===== src/rtl/processador_pkg.sv =====
// Shared ISA constants for the multicycle processor: opcodes, step encoding, field widths.
package processador_pkg;

  localparam int OPC_W = 3;
  localparam int REG_W = 3;
  localparam int NUM_REGS = 1 << REG_W;

  localparam logic [OPC_W-1:0] OP_MV   = 3'b000;
  localparam logic [OPC_W-1:0] OP_MVI  = 3'b001;
  localparam logic [OPC_W-1:0] OP_ADD  = 3'b010;
  localparam logic [OPC_W-1:0] OP_SUB  = 3'b011;
  localparam logic [OPC_W-1:0] OP_MVNZ = 3'b100;

  typedef enum logic [1:0] {
    T0 = 2'd0,
    T1 = 2'd1,
    T2 = 2'd2,
    T3 = 2'd3
  } step_t;

endpackage


===== src/rtl/unidade_controle_multiciclo_if.sv =====
// Controller <-> datapath signal bundle; master is the control unit, slave the datapath.
interface unidade_controle_multiciclo_if;
  import processador_pkg::*;

  logic                               Run;
  logic [OPC_W+2*REG_W-1:0]           IR;
  logic                               G_nz;
  logic                               IRin;
  logic [NUM_REGS-1:0]                Rin;
  logic [NUM_REGS-1:0]                Rout;
  logic                               Ain;
  logic                               Gin;
  logic                               Gout;
  logic                               DINout;
  logic                               AddSub;
  logic                               Done;
  logic [1:0]                         Tstep;
  logic                               Illegal;
  logic [15:0]                        InstrCount;

  modport master (
    input  Run, IR, G_nz,
    output IRin, Rin, Rout, Ain, Gin, Gout, DINout, AddSub, Done, Tstep, Illegal, InstrCount
  );

  modport slave (
    output Run, IR, G_nz,
    input  IRin, Rin, Rout, Ain, Gin, Gout, DINout, AddSub, Done, Tstep, Illegal, InstrCount
  );
endinterface


===== src/rtl/decod_3para8.sv =====
// Combinational 3-to-8 one-hot decoder for register fields.
module decod_3para8 (
  input  logic [2:0] w,
  output logic [7:0] y
);
  assign y = 8'b0000_0001 << w;
endmodule


===== src/rtl/unidade_controle_multiciclo.sv =====
// Multicycle sequencer: step counter, completed-instruction counter and per-step decode
// of IR into datapath enables.
module unidade_controle_multiciclo
  import processador_pkg::*;
(
  input logic                          Clock,
  input logic                          Reset,
  unidade_controle_multiciclo_if.master bus
);

  step_t             step, step_nxt;
  logic [15:0]       instr_count;
  logic [OPC_W-1:0]  opcode;
  logic [7:0]        x_hot, y_hot;

  logic              irin, ain, gin, gout, dinout, addsub, done, illegal;
  logic [7:0]        rin, rout;

  assign opcode = bus.IR[8:6];

  decod_3para8 u_dec_x (.w(bus.IR[5:3]), .y(x_hot));
  decod_3para8 u_dec_y (.w(bus.IR[2:0]), .y(y_hot));

  always_ff @(posedge Clock) begin
    if (Reset) begin
      step        <= T0;
      instr_count <= '0;
    end else begin
      step <= step_nxt;
      if (done) instr_count <= instr_count + 16'd1;
    end
  end

  always_comb begin
    irin    = 1'b0;
    rin     = '0;
    rout    = '0;
    ain     = 1'b0;
    gin     = 1'b0;
    gout    = 1'b0;
    dinout  = 1'b0;
    addsub  = 1'b0;
    done    = 1'b0;
    illegal = 1'b0;
    step_nxt = step;

    case (step)
      T0: irin = bus.Run;
      T1: begin
        case (opcode)
          OP_MV:   begin rout = y_hot; rin = x_hot; done = 1'b1; end
          OP_MVI:  begin dinout = 1'b1; rin = x_hot; done = 1'b1; end
          OP_ADD,
          OP_SUB:  begin rout = x_hot; ain = 1'b1; end
          OP_MVNZ: begin
            if (bus.G_nz) begin
              rout = y_hot;
              rin  = x_hot;
            end
            done = 1'b1;
          end
          default: begin done = 1'b1; illegal = 1'b1; end
        endcase
      end
      T2: begin
        rout   = y_hot;
        gin    = 1'b1;
        addsub = (opcode == OP_SUB);
      end
      T3: begin
        gout = 1'b1;
        rin  = x_hot;
        done = 1'b1;
      end
      default: ;
    endcase

    // Only T0 waits on Run; every other step either finishes or advances.
    if (done)             step_nxt = T0;
    else if (step == T0)  step_nxt = bus.Run ? T1 : T0;
    else                  step_nxt = step_t'(step + 2'd1);

    // Reset silences every enable so an abandoned instruction writes nothing.
    if (Reset) begin
      irin    = 1'b0;
      rin     = '0;
      rout    = '0;
      ain     = 1'b0;
      gin     = 1'b0;
      gout    = 1'b0;
      dinout  = 1'b0;
      addsub  = 1'b0;
      done    = 1'b0;
      illegal = 1'b0;
    end
  end

  assign bus.IRin       = irin;
  assign bus.Rin        = rin;
  assign bus.Rout       = rout;
  assign bus.Ain        = ain;
  assign bus.Gin        = gin;
  assign bus.Gout       = gout;
  assign bus.DINout     = dinout;
  assign bus.AddSub     = addsub;
  assign bus.Done       = done;
  assign bus.Illegal    = illegal;
  assign bus.Tstep      = step;
  assign bus.InstrCount = instr_count;

endmodule


===== src/flat_wrapper.sv =====
// flat-port wrapper written by rule: the top's interface ports become plain ports
module unidade_controle_multiciclo_flat import processador_pkg::*;
  (Clock, Reset, bus_Run, bus_IR, bus_G_nz, bus_IRin, bus_Rin, bus_Rout, bus_Ain, bus_Gin, bus_Gout, bus_DINout, bus_AddSub, bus_Done, bus_Tstep, bus_Illegal, bus_InstrCount);
  unidade_controle_multiciclo_if bus_i ();
  input logic Clock;
  input logic Reset;
  input wire logic [$bits(bus_i.Run)-1:0] bus_Run;
  input wire logic [$bits(bus_i.IR)-1:0] bus_IR;
  input wire logic [$bits(bus_i.G_nz)-1:0] bus_G_nz;
  output wire logic [$bits(bus_i.IRin)-1:0] bus_IRin;
  output wire logic [$bits(bus_i.Rin)-1:0] bus_Rin;
  output wire logic [$bits(bus_i.Rout)-1:0] bus_Rout;
  output wire logic [$bits(bus_i.Ain)-1:0] bus_Ain;
  output wire logic [$bits(bus_i.Gin)-1:0] bus_Gin;
  output wire logic [$bits(bus_i.Gout)-1:0] bus_Gout;
  output wire logic [$bits(bus_i.DINout)-1:0] bus_DINout;
  output wire logic [$bits(bus_i.AddSub)-1:0] bus_AddSub;
  output wire logic [$bits(bus_i.Done)-1:0] bus_Done;
  output wire logic [$bits(bus_i.Tstep)-1:0] bus_Tstep;
  output wire logic [$bits(bus_i.Illegal)-1:0] bus_Illegal;
  output wire logic [$bits(bus_i.InstrCount)-1:0] bus_InstrCount;
  assign bus_i.Run = bus_Run;
  assign bus_i.IR = bus_IR;
  assign bus_i.G_nz = bus_G_nz;
  assign bus_IRin = bus_i.IRin;
  assign bus_Rin = bus_i.Rin;
  assign bus_Rout = bus_i.Rout;
  assign bus_Ain = bus_i.Ain;
  assign bus_Gin = bus_i.Gin;
  assign bus_Gout = bus_i.Gout;
  assign bus_DINout = bus_i.DINout;
  assign bus_AddSub = bus_i.AddSub;
  assign bus_Done = bus_i.Done;
  assign bus_Tstep = bus_i.Tstep;
  assign bus_Illegal = bus_i.Illegal;
  assign bus_InstrCount = bus_i.InstrCount;
  unidade_controle_multiciclo u_core (.Clock(Clock), .Reset(Reset), .bus(bus_i));
endmodule

===== config.mk =====
export PLATFORM = asap7
export DESIGN_NAME = unidade_controle_multiciclo_flat
export DESIGN_NICKNAME = d
export VERILOG_FILES = /design/src/rtl/processador_pkg.sv /design/src/rtl/unidade_controle_multiciclo_if.sv /design/src/rtl/decod_3para8.sv /design/src/rtl/unidade_controle_multiciclo.sv /design/src/flat_wrapper.sv
export SDC_FILE = /design/constraint.sdc
export NUM_CORES = 1
export LEC_CHECK = 0
export BUFFER_PORTS_ARGS = -buffer_cell BUFx2_ASAP7_75t_R
export CAP_MARGIN = 0
export CORE_UTILIZATION = 49
export CORNER = BC
export DETAILED_ROUTE_END_ITERATION = 10
export GPL_TIMING_DRIVEN = 0
export HOLD_SLACK_MARGIN = 12.0
export PLACE_DENSITY_LB_ADDON = 0.1
export SYNTH_ARGS = -nofsm -noshare
export SYNTH_HDL_FRONTEND = slang
export SYNTH_SLANG_ARGS = --single-unit

===== constraint.sdc =====
# times in ps, capacitances in fF
create_clock -name Clock -period 274 [get_ports Clock]
set_input_delay 68.5 -clock Clock [delete_from_list [all_inputs] [get_ports Clock]]
set_output_delay 68.5 -clock Clock [all_outputs]
set_load 1 [all_outputs]

===== asap7_excerpts/config.mk =====
# Some lines of asap7/config.mk
# The design's config.mk overrides what is set with ?=.
export DONT_USE_CELLS          = *x1p*_ASAP7* *xp*_ASAP7*
export DONT_USE_CELLS          += SDF* ICG*
export IO_PLACER_H             ?= M4
export IO_PLACER_V             ?= M5
export MIN_ROUTING_LAYER       ?= M2
export MIN_CLK_ROUTING_LAYER   ?= M4
export MAX_ROUTING_LAYER       ?= M7

===== asap7_excerpts/tech.lef =====
# Some lines of asap7/lef/asap7_tech_1x_201209.lef
LAYER M1
  TYPE ROUTING ;
  DIRECTION VERTICAL ;
  PITCH 0.036 ;
  WIDTH 0.018 ;
END M1
LAYER M2
  TYPE ROUTING ;
  DIRECTION HORIZONTAL ;
  WIDTH 0.018 ;
  PITCH 0.045 0.036 ;
END M2
LAYER M3
  TYPE ROUTING ;
  DIRECTION VERTICAL ;
  PITCH 0.036 ;
  WIDTH 0.018 ;
END M3
LAYER M4
  TYPE ROUTING ;
  DIRECTION HORIZONTAL ;
  PITCH 0.048 ;
  WIDTH 0.024 ;
END M4
LAYER M5
  TYPE ROUTING ;
  DIRECTION VERTICAL ;
  PITCH 0.048 ;
  WIDTH 0.024 ;
END M5
LAYER M6
  TYPE ROUTING ;
  DIRECTION HORIZONTAL ;
  PITCH 0.064 ;
  WIDTH 0.032 ;
END M6
LAYER M7
  TYPE ROUTING ;
  DIRECTION VERTICAL ;
  PITCH 0.064 ;
  WIDTH 0.032 ;
  TYPE ROUTING ;
  DIRECTION VERTICAL ;
END M7
# Some lines of asap7/lef/asap7sc7p5t_28_R_1x_220121a.lef
SITE asap7sc7p5t
  CLASS CORE ;
  SIZE 0.054 BY 0.270 ;
END asap7sc7p5t

===== asap7_excerpts/setRC.tcl =====
# Some lines of asap7/setRC.tcl
# kohm/um and fF/um, for estimates until the routed wires are extracted.
set_layer_rc -layer M2 -resistance 4.62311E-02 -capacitance 1.84542E-01
set_layer_rc -layer M3 -resistance 3.63251E-02 -capacitance 1.53955E-01
set_layer_rc -layer M4 -resistance 2.03083E-02 -capacitance 1.89434E-01
set_layer_rc -layer M5 -resistance 1.93005E-02 -capacitance 1.71593E-01
set_layer_rc -layer M6 -resistance 1.18619E-02 -capacitance 1.76146E-01
set_layer_rc -layer M7 -resistance 1.25311E-02 -capacitance 1.47030E-01
set_wire_rc -signal -resistance 3.23151E-02 -capacitance 1.73323E-01
set_wire_rc -clock -resistance 5.13971E-02 -capacitance 1.44549E-01

===== asap7_excerpts/cells.lib =====
/* Parts of the Liberty data used for synthesis and timing (excerpt, values as in the source). It
   holds, for a selection of cell families, the type with the most instances after synthesis of run
   1. Some cells of the worst setup path after layout of run 1 are included. Some of that path's
   arcs have their delay table, in full. The other tables are samples, cut to their first index
   points. Units and nominal conditions, the same in each file, are given once. Everything else is
   left out. */
/* asap7/lib/NLDM/asap7sc7p5t_INVBUF_RVT_FF_nldm_220122.lib.gz */
library (asap7sc7p5t_INVBUF_RVT_FF_nldm_211120) {
  delay_model : table_lookup;
  capacitive_load_unit (1,ff);
  leakage_power_unit : "1pW";
  time_unit : "1ps";
  voltage_unit : "1V";
  nom_temperature : 0;
  nom_voltage : 0.77;
  operating_conditions (PVT_0P77V_0C) {
    process : 1;
    temperature : 0;
    voltage : 0.77;
  }
  lu_table_template (delay_template_7x7_x1) {
    variable_1 : input_net_transition;
    variable_2 : total_output_net_capacitance;
  }
  cell (BUFx2_ASAP7_75t_R) {
    area : 0.0729;
    pin (Y) {
      direction : output;
      function : "A";
      max_capacitance : 92.16;
      timing () {
        related_pin : "A";
        timing_sense : positive_unate;
        timing_type : combinational;
        cell_rise (delay_template_7x7_x1) {
          index_1 ("5, 10, 20, 40, 80, 160, 320");
          index_2 ("1.44, 2.88, 5.76, 11.52, 23.04, 46.08, 92.16");
          values ( \
            "12.833, 15.1458, 19.2469, 27.0069, 42.2618, 72.6543, 133.354", \
            "14.375, 16.6819, 20.7855, 28.5441, 43.7948, 74.1835, 134.892", \
            "17.1077, 19.4002, 23.4934, 31.2509, 46.5124, 76.8973, 137.61", \
            "20.8177, 23.184, 27.2907, 35.1222, 50.3904, 80.7705, 141.482", \
            "25.6039, 28.1015, 32.3042, 40.0777, 55.4388, 85.8452, 146.558", \
            "31.6728, 34.398, 38.8072, 46.5747, 61.8341, 92.0182, 152.527", \
            "38.4882, 41.6179, 46.4592, 54.3858, 69.8277, 100.137, 160.306" \
          );
        }
      }
    }
    pin (A) {
      direction : input;
      capacitance : 0.577042;
      rise_capacitance : 0.577042;
      fall_capacitance : 0.576706;
    }
  }
  cell (INVx1_ASAP7_75t_R) {
    area : 0.04374;
    leakage_power () {
      value : 32.6162;
    }
    pin (Y) {
      direction : output;
      function : "!A";
      max_capacitance : 46.08;
    }
    pin (A) {
      direction : input;
      capacitance : 0.683716;
      rise_capacitance : 0.683678;
      fall_capacitance : 0.683716;
    }
  }
}
/* asap7/lib/NLDM/asap7sc7p5t_SIMPLE_RVT_FF_nldm_211120.lib.gz */
library (asap7sc7p5t_SIMPLE_RVT_FF_nldm_250407) {
  lu_table_template (delay_template_7x7) {
    variable_1 : input_net_transition;
    variable_2 : total_output_net_capacitance;
  }
  power_lut_template (power_template_7x7) {
    variable_1 : input_transition_time;
    variable_2 : total_output_net_capacitance;
  }
  cell (AND3x1_ASAP7_75t_R) {
    area : 0.08748;
    cell_leakage_power : 64.4823;
    leakage_power () {
      value : 64.4823;
    }
    pin (Y) {
      direction : output;
      function : "(A * B * C)";
      max_capacitance : 46.08;
      timing () {
        related_pin : "C";
        timing_sense : positive_unate;
        timing_type : combinational;
        cell_fall (delay_template_7x7) {
          index_1 ("5, 10, 20, 40, 80, 160, 320");
          index_2 ("0.72, 1.44, 2.88, 5.76, 11.52, 23.04, 46.08");
          values ( \
            "11.4215, 13.3751, 16.9057, 23.6723, 37.0274, 63.6743, 116.904", \
            "13.1027, 15.0537, 18.5917, 25.3606, 38.7264, 65.3638, 118.613", \
            "15.9746, 17.9579, 21.5274, 28.2997, 41.6746, 68.3109, 121.508", \
            "20.0091, 22.0642, 25.6933, 32.5355, 45.9396, 72.5796, 125.792", \
            "25.5281, 27.711, 31.4229, 38.2771, 51.6962, 78.3985, 131.616", \
            "33.1798, 35.5966, 39.5165, 46.4319, 59.8208, 86.5019, 139.816", \
            "44.1841, 46.9954, 51.2825, 58.402, 71.8316, 98.5371, 151.861" \
          );
        }
      }
      internal_power () {
        related_pin : "C";
        rise_power (power_template_7x7) {
          index_1 ("5, 10");
          index_2 ("0.72, 1.44, 2.88");
          values ( \
            "0.362125, 0.371959, 0.383826", \
            "0.351447, 0.361175, 0.373079" \
          );
        }
      }
    }
    pin (A) {
      direction : input;
      capacitance : 0.653322;
      rise_capacitance : 0.652422;
      fall_capacitance : 0.653322;
    }
    pin (B) {
      direction : input;
      capacitance : 0.612447;
      rise_capacitance : 0.612447;
      fall_capacitance : 0.601276;
    }
    pin (C) {
      direction : input;
      capacitance : 0.645417;
      rise_capacitance : 0.645417;
      fall_capacitance : 0.633478;
    }
  }
}
/* asap7/lib/NLDM/asap7sc7p5t_SEQ_RVT_FF_nldm_220123.lib */
library (asap7sc7p5t_SEQ_RVT_FF_nldm_220123) {
  power_lut_template (passive_power_template_7x1) {
    variable_1 : input_transition_time;
  }
  cell (DFFHQNx1_ASAP7_75t_R) {
    area : 0.2916;
    leakage_power () {
      value : 150.698;
    }
    pin (QN) {
      direction : output;
      function : "IQN";
      max_capacitance : 46.08;
    }
    pin (CLK) {
      direction : input;
      capacitance : 0.52201;
      rise_capacitance : 0.517449;
      fall_capacitance : 0.52201;
      internal_power () {
        when : "(!D * !QN)";
        fall_power (passive_power_template_7x1) {
          index_1 ("5, 10");
          values ( \
            "0.729938, 0.724046" \
          );
        }
      }
    }
    pin (D) {
      direction : input;
      capacitance : 0.62135;
      rise_capacitance : 0.62135;
      fall_capacitance : 0.619256;
    }
    ff (IQN,IQNN) {
      clocked_on : "CLK";
      next_state : "!D";
    }
  }
}

# Cells and area after synthesis of run 1, for the excerpt's cell types
# synth_cell_usage
cell,count,area_um2
INVx1,28,1.225
DFFHQNx1,18,5.249
AND3x1,18,1.575
BUFx2,7,0.510
types not in the excerpt (18),87,9.025
total,158,17.583

# Worst setup path after layout of run 1, arc by arc
# Extracted parasitics: loads include the wires, and delays are computed at the effective capacitance, not at the whole load.
# layout_path_start
path_kind,input port to output port
port_arrival_ps,68.5
# layout_arcs
cell,pins,edges,wire_delay_in_ps,input_transition_ps,load_cap_fF,arc_delay_ps
BUFx2,A to Y,rise to rise,0.0,0.1,1.30,11.1
INVx1,A to Y,rise to fall,0.1,7.1,5.54,16.2
OA211x2,A2 to Y,fall to fall,0.1,30.4,3.32,32.8
AO33x2,A2 to Y,fall to fall,0.4,16.3,0.82,30.3
AND3x1,C to Y,fall to fall,0.1,9.5,0.79,13.1
OA21x2,A2 to Y,fall to fall,0.1,6.4,0.76,16.1
BUFx2,A to Y,fall to fall,0.1,6.3,1.16,13.4
# layout_capture
t_arrival_ps,202.5
required_ps,205.5
path_slack_ps,3.0

==> impl_summary.log, run 1 <==
INFO  metric critical_path_required = 206 ps
INFO  metric worst-path-max-fanout = 6
INFO  metric postRouteWirelength = 391 microns
INFO  metric htree_levels = 1
INFO  metric m4_wl_post_dr = 43 microns
INFO  metric crit_path_end_kind = output pin
INFO  metric totalPowerFinal = 190 uW
INFO  metric synth_top_area_share = 29.9%
INFO  metric async_flop_share = 0%
INFO  metric slowest_stage = OA211x2_ASAP7_75t_R
INFO  metric worst_path_dominant_cell_family = compound AO/OA/AOI/OAI gates
INFO  metric count_of_cell_types_in_the_netlist = 22
INFO  metric worst_ir_drop_vdd = 2280 uV
INFO  metric drt-pass1-iter-count = 3
INFO  metric synthToLayoutAreaGrowth = 31.8%
INFO  metric grt_pass1_wl = 639 microns
INFO  metric postSynthRegisterBits = 18
INFO  metric num_rows = 21
INFO  metric io_pins = 55
INFO  metric max_clock_freq = 3690 MHz
INFO  metric rsz0062_at_grt = false
INFO  metric maximum_number_of_pins_on_one_net_before_global_route_repair = 11
INFO  metric die_height = 7.99 microns
INFO  metric nFillCells = 195
INFO  metric critPathKind = primary input to output pin
INFO  metric worst_hold_path_type = register to register
INFO  metric vias_per_cell = 6.29
INFO  metric sequential_share_of_the_synthesized_area = 29.9%
INFO  metric dieWidth = 7.99 microns
INFO  metric synth_top_cells_by_area = DFFHQNx1_ASAP7_75t_R (30%), AND3x1_ASAP7_75t_R (9.0%), INVx1_ASAP7_75t_R (7.0%)
INFO  metric routabilityCongestion = 0.518
INFO  metric initial_core_util = 52.2%
INFO  metric timing.final.setup_violations = 0
INFO  metric layout.cell_area.non_filler = 23.2 sq um
INFO  metric hold_violations = 0
INFO  metric finalWorstPathRequiredPeriod = 271 ps
INFO  metric max_cap_violations = 0
INFO  metric synth_adder_area_share = 0%
INFO  metric drt_drc_violations_left = 0
INFO  metric cell_area_synth = 17.6 sq um
INFO  metric hold_ws = 47.8 ps
INFO  metric via_count = 1624
INFO  metric timing.critical_path.arrival = 202 ps
INFO  metric layout.nets = 230
INFO  metric grt_overflow = 0
INFO  metric combinational_family_with_the_most_area_after_synthesis = simple AND/OR/NAND/NOR gates
INFO  metric timing.critical_path.cells = BUFx2, INVx1, OA211x2, AO33x2, AND3x1, OA21x2, BUFx2
INFO  metric fin_worst_skew = 2.60 ps
INFO  metric cts.reportedPaths.clkPinSlew = 23 ps
INFO  metric cts_hold_buffers = 0
INFO  metric drt.antenna.violating_nets = 0
INFO  metric m3_length = 199 microns
INFO  metric place.detailed.instances = 253
INFO  metric ys.warnings.count = 1
INFO  metric drive_above_1_share = 44.0%
INFO  metric syn_nets = 171
INFO  metric synth_commonest_cells = INVx1_ASAP7_75t_R (28), AND3x1_ASAP7_75t_R (18), DFFHQNx1_ASAP7_75t_R (18), NOR2x1_ASAP7_75t_R (12)
INFO  metric finalCoreUtilization = 68.8%
INFO  metric timing.critical_path.buf_inv = 3
INFO  metric clock_tree_from_tritoncts = built
INFO  metric synth_area_per_inst = 0.111 sq um
INFO  metric final.setup.tns = 0 ps
INFO  metric post_dp_cell_area = 22.7 sq um
INFO  metric routedWlPerCell = 1.52 microns
INFO  metric cts.sinks = 18
INFO  metric worst_pin_slew = 41.0 ps
INFO  metric cpPeakStageDelay = 33 ps
INFO  metric cts_buffer_depth = 2
INFO  metric timing.slew.headroom = 87.2%
INFO  metric worst_skew_pair.late_latency = 34 ps
INFO  metric post_layout_nonfiller_instances = 258
INFO  metric pre_cts_setup_slack = 3.84 ps
INFO  metric worst_path_setup_slack_after_routing = 3.03 ps
INFO  metric pwr_cell_area = 8190 nW/um^2
INFO  metric die-area = 63.8 sq um
INFO  metric syn-instance-count = 158
INFO  metric cp_common_cell = BUFx2_ASAP7_75t_R
INFO  metric first_global_vias = 1588
INFO  metric netlist.top_cell.by_area = DFFHQNx1_ASAP7_75t_R
INFO  metric placeable_core_region = 33.7 sq um
INFO  metric setup.worst_path.start_class = primary input
INFO  metric outcome = finished clean
INFO  metric compound_gate_fraction_of_synth_area = 22.6%
INFO  metric drv_slew = 0
INFO  metric synth-simple-area-share = 35.8%
INFO  metric n_antenna_cell = 0
INFO  metric final_min_period_over_clock_period = 98.9%
INFO  metric cts_buffers = 3
INFO  metric yosys.area_share.xor_xnor = 1.82%
INFO  metric detail_route.wirelength.m2 = 129 microns
INFO  metric power.leakage = 14.6 nW
INFO  metric initialDrtViolationCount = 21
INFO  metric cell_at_the_root_of_the_clock_tree = BUFx2_ASAP7_75t_R
INFO  metric place.port_buffers = 53
INFO  metric synth_flop_cell = DFFHQNx1_ASAP7_75t_R
INFO  metric highest_metal_layer_with_signal_wires = M5
INFO  metric overall_routing_resource_usage = 7.36%
INFO  metric dpl_wire_length = 324 microns
INFO  metric synth.most_common_cell = INVx1_ASAP7_75t_R
[cell families (layout without fill, tap and decap cells)]
family / after synthesis / after routing
DFF: 18 / 18
xor gates and xnor gates: 2 / 2
buffers and inverters: 35 / 93
AOI/OAI and AO/OA: 33 / 33
and+or+nand+nor: 70 / 70
[timing repair]
action,CTS,global route
gates resized for setup,1,2
setup buffers,1,0
endpoints found under the setup margin,2,2
[layout make-up]
cell class	count	area [sq um]	area share (%)
Inverter	28	1.24	5.35
Tap cell	42	1.22	5.28
Multi-Input combinational cell	105	10.6	45.7
Buffer	7	0.583	2.52
Clock buffer	4	0.335	1.45
Timing Repair Buffer	54	3.95	17.0
Sequential cell	18	5.25	22.6
[registers in the layout, indices dropped and copies added (netlist names)]
name	count
u_core.bus.InstrCount	16
u_core.bus.Tstep	2
[worst paths after layout]
path	start	to	cells past startpoint	slack, ps
max	bus_IR[8]	bus_Rout[4]	7	3
min reg2reg	u_core.bus.InstrCount[13]	u_core.bus.InstrCount[13]	1	48
min	u_core.bus.InstrCount[13]	u_core.bus.InstrCount[13]	1	48
max reg2reg	u_core.bus.InstrCount[7]	u_core.bus.InstrCount[14]	5	73
[placed cells by master, fill, tap and decap left out, types with 2 or more instances in the layout]
cell / netlist / final
AND2x2_ASAP7_75t_R: 8 / 8
AND3x1_ASAP7_75t_R: 18 / 18
AND4x1_ASAP7_75t_R: 2 / 2
AO32x1_ASAP7_75t_R: 8 / 8
AO33x2_ASAP7_75t_R: 3 / 3
AOI21x1_ASAP7_75t_R: 4 / 4
BUFx2_ASAP7_75t_R: 7 / 62
DFFHQNx1_ASAP7_75t_R: 18 / 18
INVx1_ASAP7_75t_R: 28 / 27
NAND2x1_ASAP7_75t_R: 8 / 8
NOR2x1_ASAP7_75t_R: 12 / 12
OA211x2_ASAP7_75t_R: 5 / 5
OA21x2_ASAP7_75t_R: 3 / 3
OAI21x1_ASAP7_75t_R: 8 / 8
OR2x2_ASAP7_75t_R: 6 / 6
OR3x1_ASAP7_75t_R: 7 / 7
OR4x1_ASAP7_75t_R: 7 / 7
XNOR2x2_ASAP7_75t_R: 2 / 2
[power breakdown]
| group | switching (mW) | internal [mW] |
|---|---|---|
| Combinational | 0.0194 | 0.0150 |
| Clock | 0.0317 | 0.0236 |
| Sequential | 0.000748 | 0.0996 |
| Total | 0.0518 | 0.138 |
[worst reg2reg max path, stage by stage, from the launching register on]
cell and delay, ps:
DFFHQNx1_ASAP7_75t_R 49, OR3x1_ASAP7_75t_R 32, OR5x1_ASAP7_75t_R 40, OR4x1_ASAP7_75t_R 39
OAI21x1_ASAP7_75t_R 12, OA211x2_ASAP7_75t_R 21
[routing by layer]
layer / vias to the layer above / global-route usage (%)
M5: 0 / 3.05
M6: 0 / 0
M7: - / 0
M1: 665 / -
M3: 116 / 16.1
M4: 26 / 3.11
M2: 817 / 13.5
(Power assumes the default switching activity.)
==> run 2: changes to the inputs <==
- CORE_ASPECT_RATIO: unset -> 1.75
- PLACE_DENSITY: unset -> 0.8
- PLACE_DENSITY_LB_ADDON: 0.1 -> unset
- SETUP_SLACK_MARGIN: unset -> 2.0
==> run 2 against run 1 <==
Compared with the run above: non-clock buffer count grew 1; die area grew 1.5%; sequential share of layout area shrank 0.54 points; final cell count grew 6.6%; via count grew 1.4%; clock power grew 0.9%; critical path depth is the same; flip-flop and latch count is the same; utilization shrank 1.2 points; register-to-register slack gained 2 ps; clock skew grew 0.066 ps.
==> impl_summary.log, run 2 (synthesis results as in run 1) <==
INFO  metric outcome = finished clean
INFO  metric layout_common_cells = BUFx2_ASAP7_75t_R (62), INVx1_ASAP7_75t_R (26), AND3x1_ASAP7_75t_R (18), DFFHQNx1_ASAP7_75t_R (18), NOR2x1_ASAP7_75t_R (12)
INFO  metric cell_at_the_root_of_the_clock_tree = BUFx2_ASAP7_75t_R
INFO  metric critPathKind = primary input to output pin
INFO  metric hold_violations = 0
INFO  metric layout.nets = 231
INFO  metric dieWidth = 6.53 microns
INFO  metric setup.worst_path.start_class = primary input
INFO  metric drv_slew = 0
INFO  metric rsz0062_at_grt = false
INFO  metric critical_path_required = 206 ps
INFO  metric worst_ir_drop_vdd = 3830 uV
INFO  metric max_clock_freq = 3720 MHz
INFO  metric routedWlPerCell = 1.55 microns
INFO  metric synthToLayoutAreaGrowth = 35.1%
INFO  metric io_pins = 55
INFO  metric vias_per_cell = 5.99
INFO  metric worst_skew_pair.late_latency = 34 ps
INFO  metric share_seq_of_total_power = 52.5%
INFO  metric power.switching = 52.6 uW
INFO  metric clock_power_share = 29.2%
INFO  metric place.detailed.instances = 269
INFO  metric crit_path_end_kind = output pin
INFO  metric num_rows = 29
INFO  metric timing.slew.headroom = 87.0%
INFO  metric startpoint_of_the_worst_register_to_register_path = u_core.bus.InstrCount[7]
INFO  metric final_min_period_over_clock_period = 98.1%
INFO  metric routabilityCongestion = 0.584
INFO  metric initial_core_util = 50.1%
INFO  metric drt-pass1-iter-count = 4
INFO  metric cts_buffers = 3
INFO  metric worst_pin_slew = 41.6 ps
INFO  metric slowest_stage = OA211x2_ASAP7_75t_R
INFO  metric place.port_buffers = 53
INFO  metric worstSetupEndpoint = bus_Rout[4]
INFO  metric clock_tree_from_tritoncts = built
INFO  metric drt.antenna.violating_nets = 0
INFO  metric setup.reg_to_reg.worst_slack = 75 ps
INFO  metric final.setup.tns = 0 ps
INFO  metric max_cap_violations = 0
INFO  metric layout.cells.most_common = BUFx2_ASAP7_75t_R
INFO  metric first_global_vias = 1626
INFO  metric cts_buffer_depth = 2
INFO  metric cpPeakStageDelay = 31 ps
INFO  metric htree_levels = 1
INFO  metric pwr-share-comb = 18.3%
INFO  metric sw_frac_of_total = 27.5%
INFO  metric worst-path-max-fanout = 6
INFO  metric finalWorstPathRequiredPeriod = 269 ps
INFO  metric drt_drc_violations_left = 0
INFO  metric dpl_wire_length = 356 microns
INFO  metric drive_above_1_share = 44.7%
INFO  metric worst_hold_path_type = register to register
INFO  metric timing.critical_path.from = bus_IR[7]
INFO  metric pwr_cell_area = 8040 nW/um^2
INFO  metric timing.critical_path.cells = BUFx2, INVx1, OA211x2, AO33x2, AND3x1, OA21x2, BUFx2
INFO  metric n_antenna_cell = 0
INFO  metric power.leakage = 14.8 nW
INFO  metric initialDrtViolationCount = 24
INFO  metric fin_worst_skew = 2.67 ps
INFO  metric cell_internal_pwr = 138 uW
INFO  metric cts.sinks = 18
INFO  metric critical_r2r_capture = u_core.bus.InstrCount[14]
INFO  metric die-area = 64.8 sq um
INFO  metric grt_overflow = 0
INFO  metric die_height = 9.92 microns
INFO  metric rr_worst_depth = 5
INFO  metric hold_path.startpoint = u_core.bus.InstrCount[13]
INFO  metric cp_common_cell = BUFx2_ASAP7_75t_R
INFO  metric timing.critical_path.arrival = 200 ps
INFO  metric postRouteWirelength = 427 microns
INFO  metric hold_ws = 48.2 ps
INFO  metric totalPowerFinal = 191 uW
INFO  metric grt_pass1_wl = 666 microns
INFO  metric post_layout_nonfiller_instances = 275
INFO  metric largest_register_ff_count = 16
INFO  metric overall_routing_resource_usage = 7.93%
INFO  metric via_count = 1646
INFO  metric cts.reportedPaths.clkPinSlew = 23 ps
INFO  metric placeable_core_region = 35.1 sq um
INFO  metric maximum_number_of_pins_on_one_net_before_global_route_repair = 11
INFO  metric timing.final.setup_violations = 0
## run 2: changes by cell type in the layout (fill, tap and decap cells not counted)
cell,previous run,this run
INVx1_ASAP7_75t_R,27,26
INVx2_ASAP7_75t_R,1,2
BUFx3_ASAP7_75t_R,1,2
## run 2: per-stage QoR
step / util [%] / cell area [sq um] / setup slack [ps]
6_report: 67.7 / 23.8 / 5.31
5_1_grt: 67.7 / 23.8 / 2.39
4_1_cts: 67.2 / 23.6 / 3.77
3_5_place_dp: 65.9 / 23.1 / 3.84
3_3_place_gp: 65.9 / 23.1 / 4.54
2_1_floorplan: - / 17.6 / 36.5
## run 2: layout make-up
type,instances,area [sq um]
multi-input combinational,105,10.6
tap,58,1.69
fill,211,11.3
buffer,7,0.583
clock buffer,4,0.335
timing repair buffer,55,4.04
inverter,28,1.25
sequential,18,5.25
## run 2: timing repair
action                     CTS  global route
hold endpoints to repair     0             0
setup buffers                1             1
pin swaps                    0             1
hold buffers                 0             0
setup endpoints to repair    4             3
gates resized for setup      2             2
gates cloned                 0             0
## run 2: critical path: cells and delay by family
kind | cells | cell delay [ps]
buf+inv | 3 | 39
compound gates | 3 | 78
simple gates | 1 | 13
## run 2: power by group through the flow
stage               sequential, mW  clock, mW  combinational, mW
floorplan                    0.105          0             0.0213
global placement             0.105          0             0.0324
detailed placement           0.105          0             0.0328
CTS                          0.100     0.0562             0.0341
global route                 0.100     0.0580             0.0361
finish                       0.100     0.0558             0.0349
## run 2: layer usage
metal | up-vias | track usage (%) | wire [microns]
M4 | 26 | 4.20 | 52
M3 | 109 | 18.7 | 237
M7 | - | 0 | 0
M1 | 667 | - | -
M2 | 844 | 10.9 | 115
M5 | 0 | 4.30 | 22
M6 | 0 | 0 | 0
## run 2: worst min path at each step
stage                                     end  slack, ps  cells past startpoint
floorplan           u_core.bus.InstrCount[13]         45                      1
global placement    u_core.bus.InstrCount[15]         47                      2
detailed placement  u_core.bus.InstrCount[13]         48                      1
CTS                 u_core.bus.InstrCount[13]         48                      1
global route        u_core.bus.InstrCount[13]         50                      1
finish              u_core.bus.InstrCount[13]         48                      1
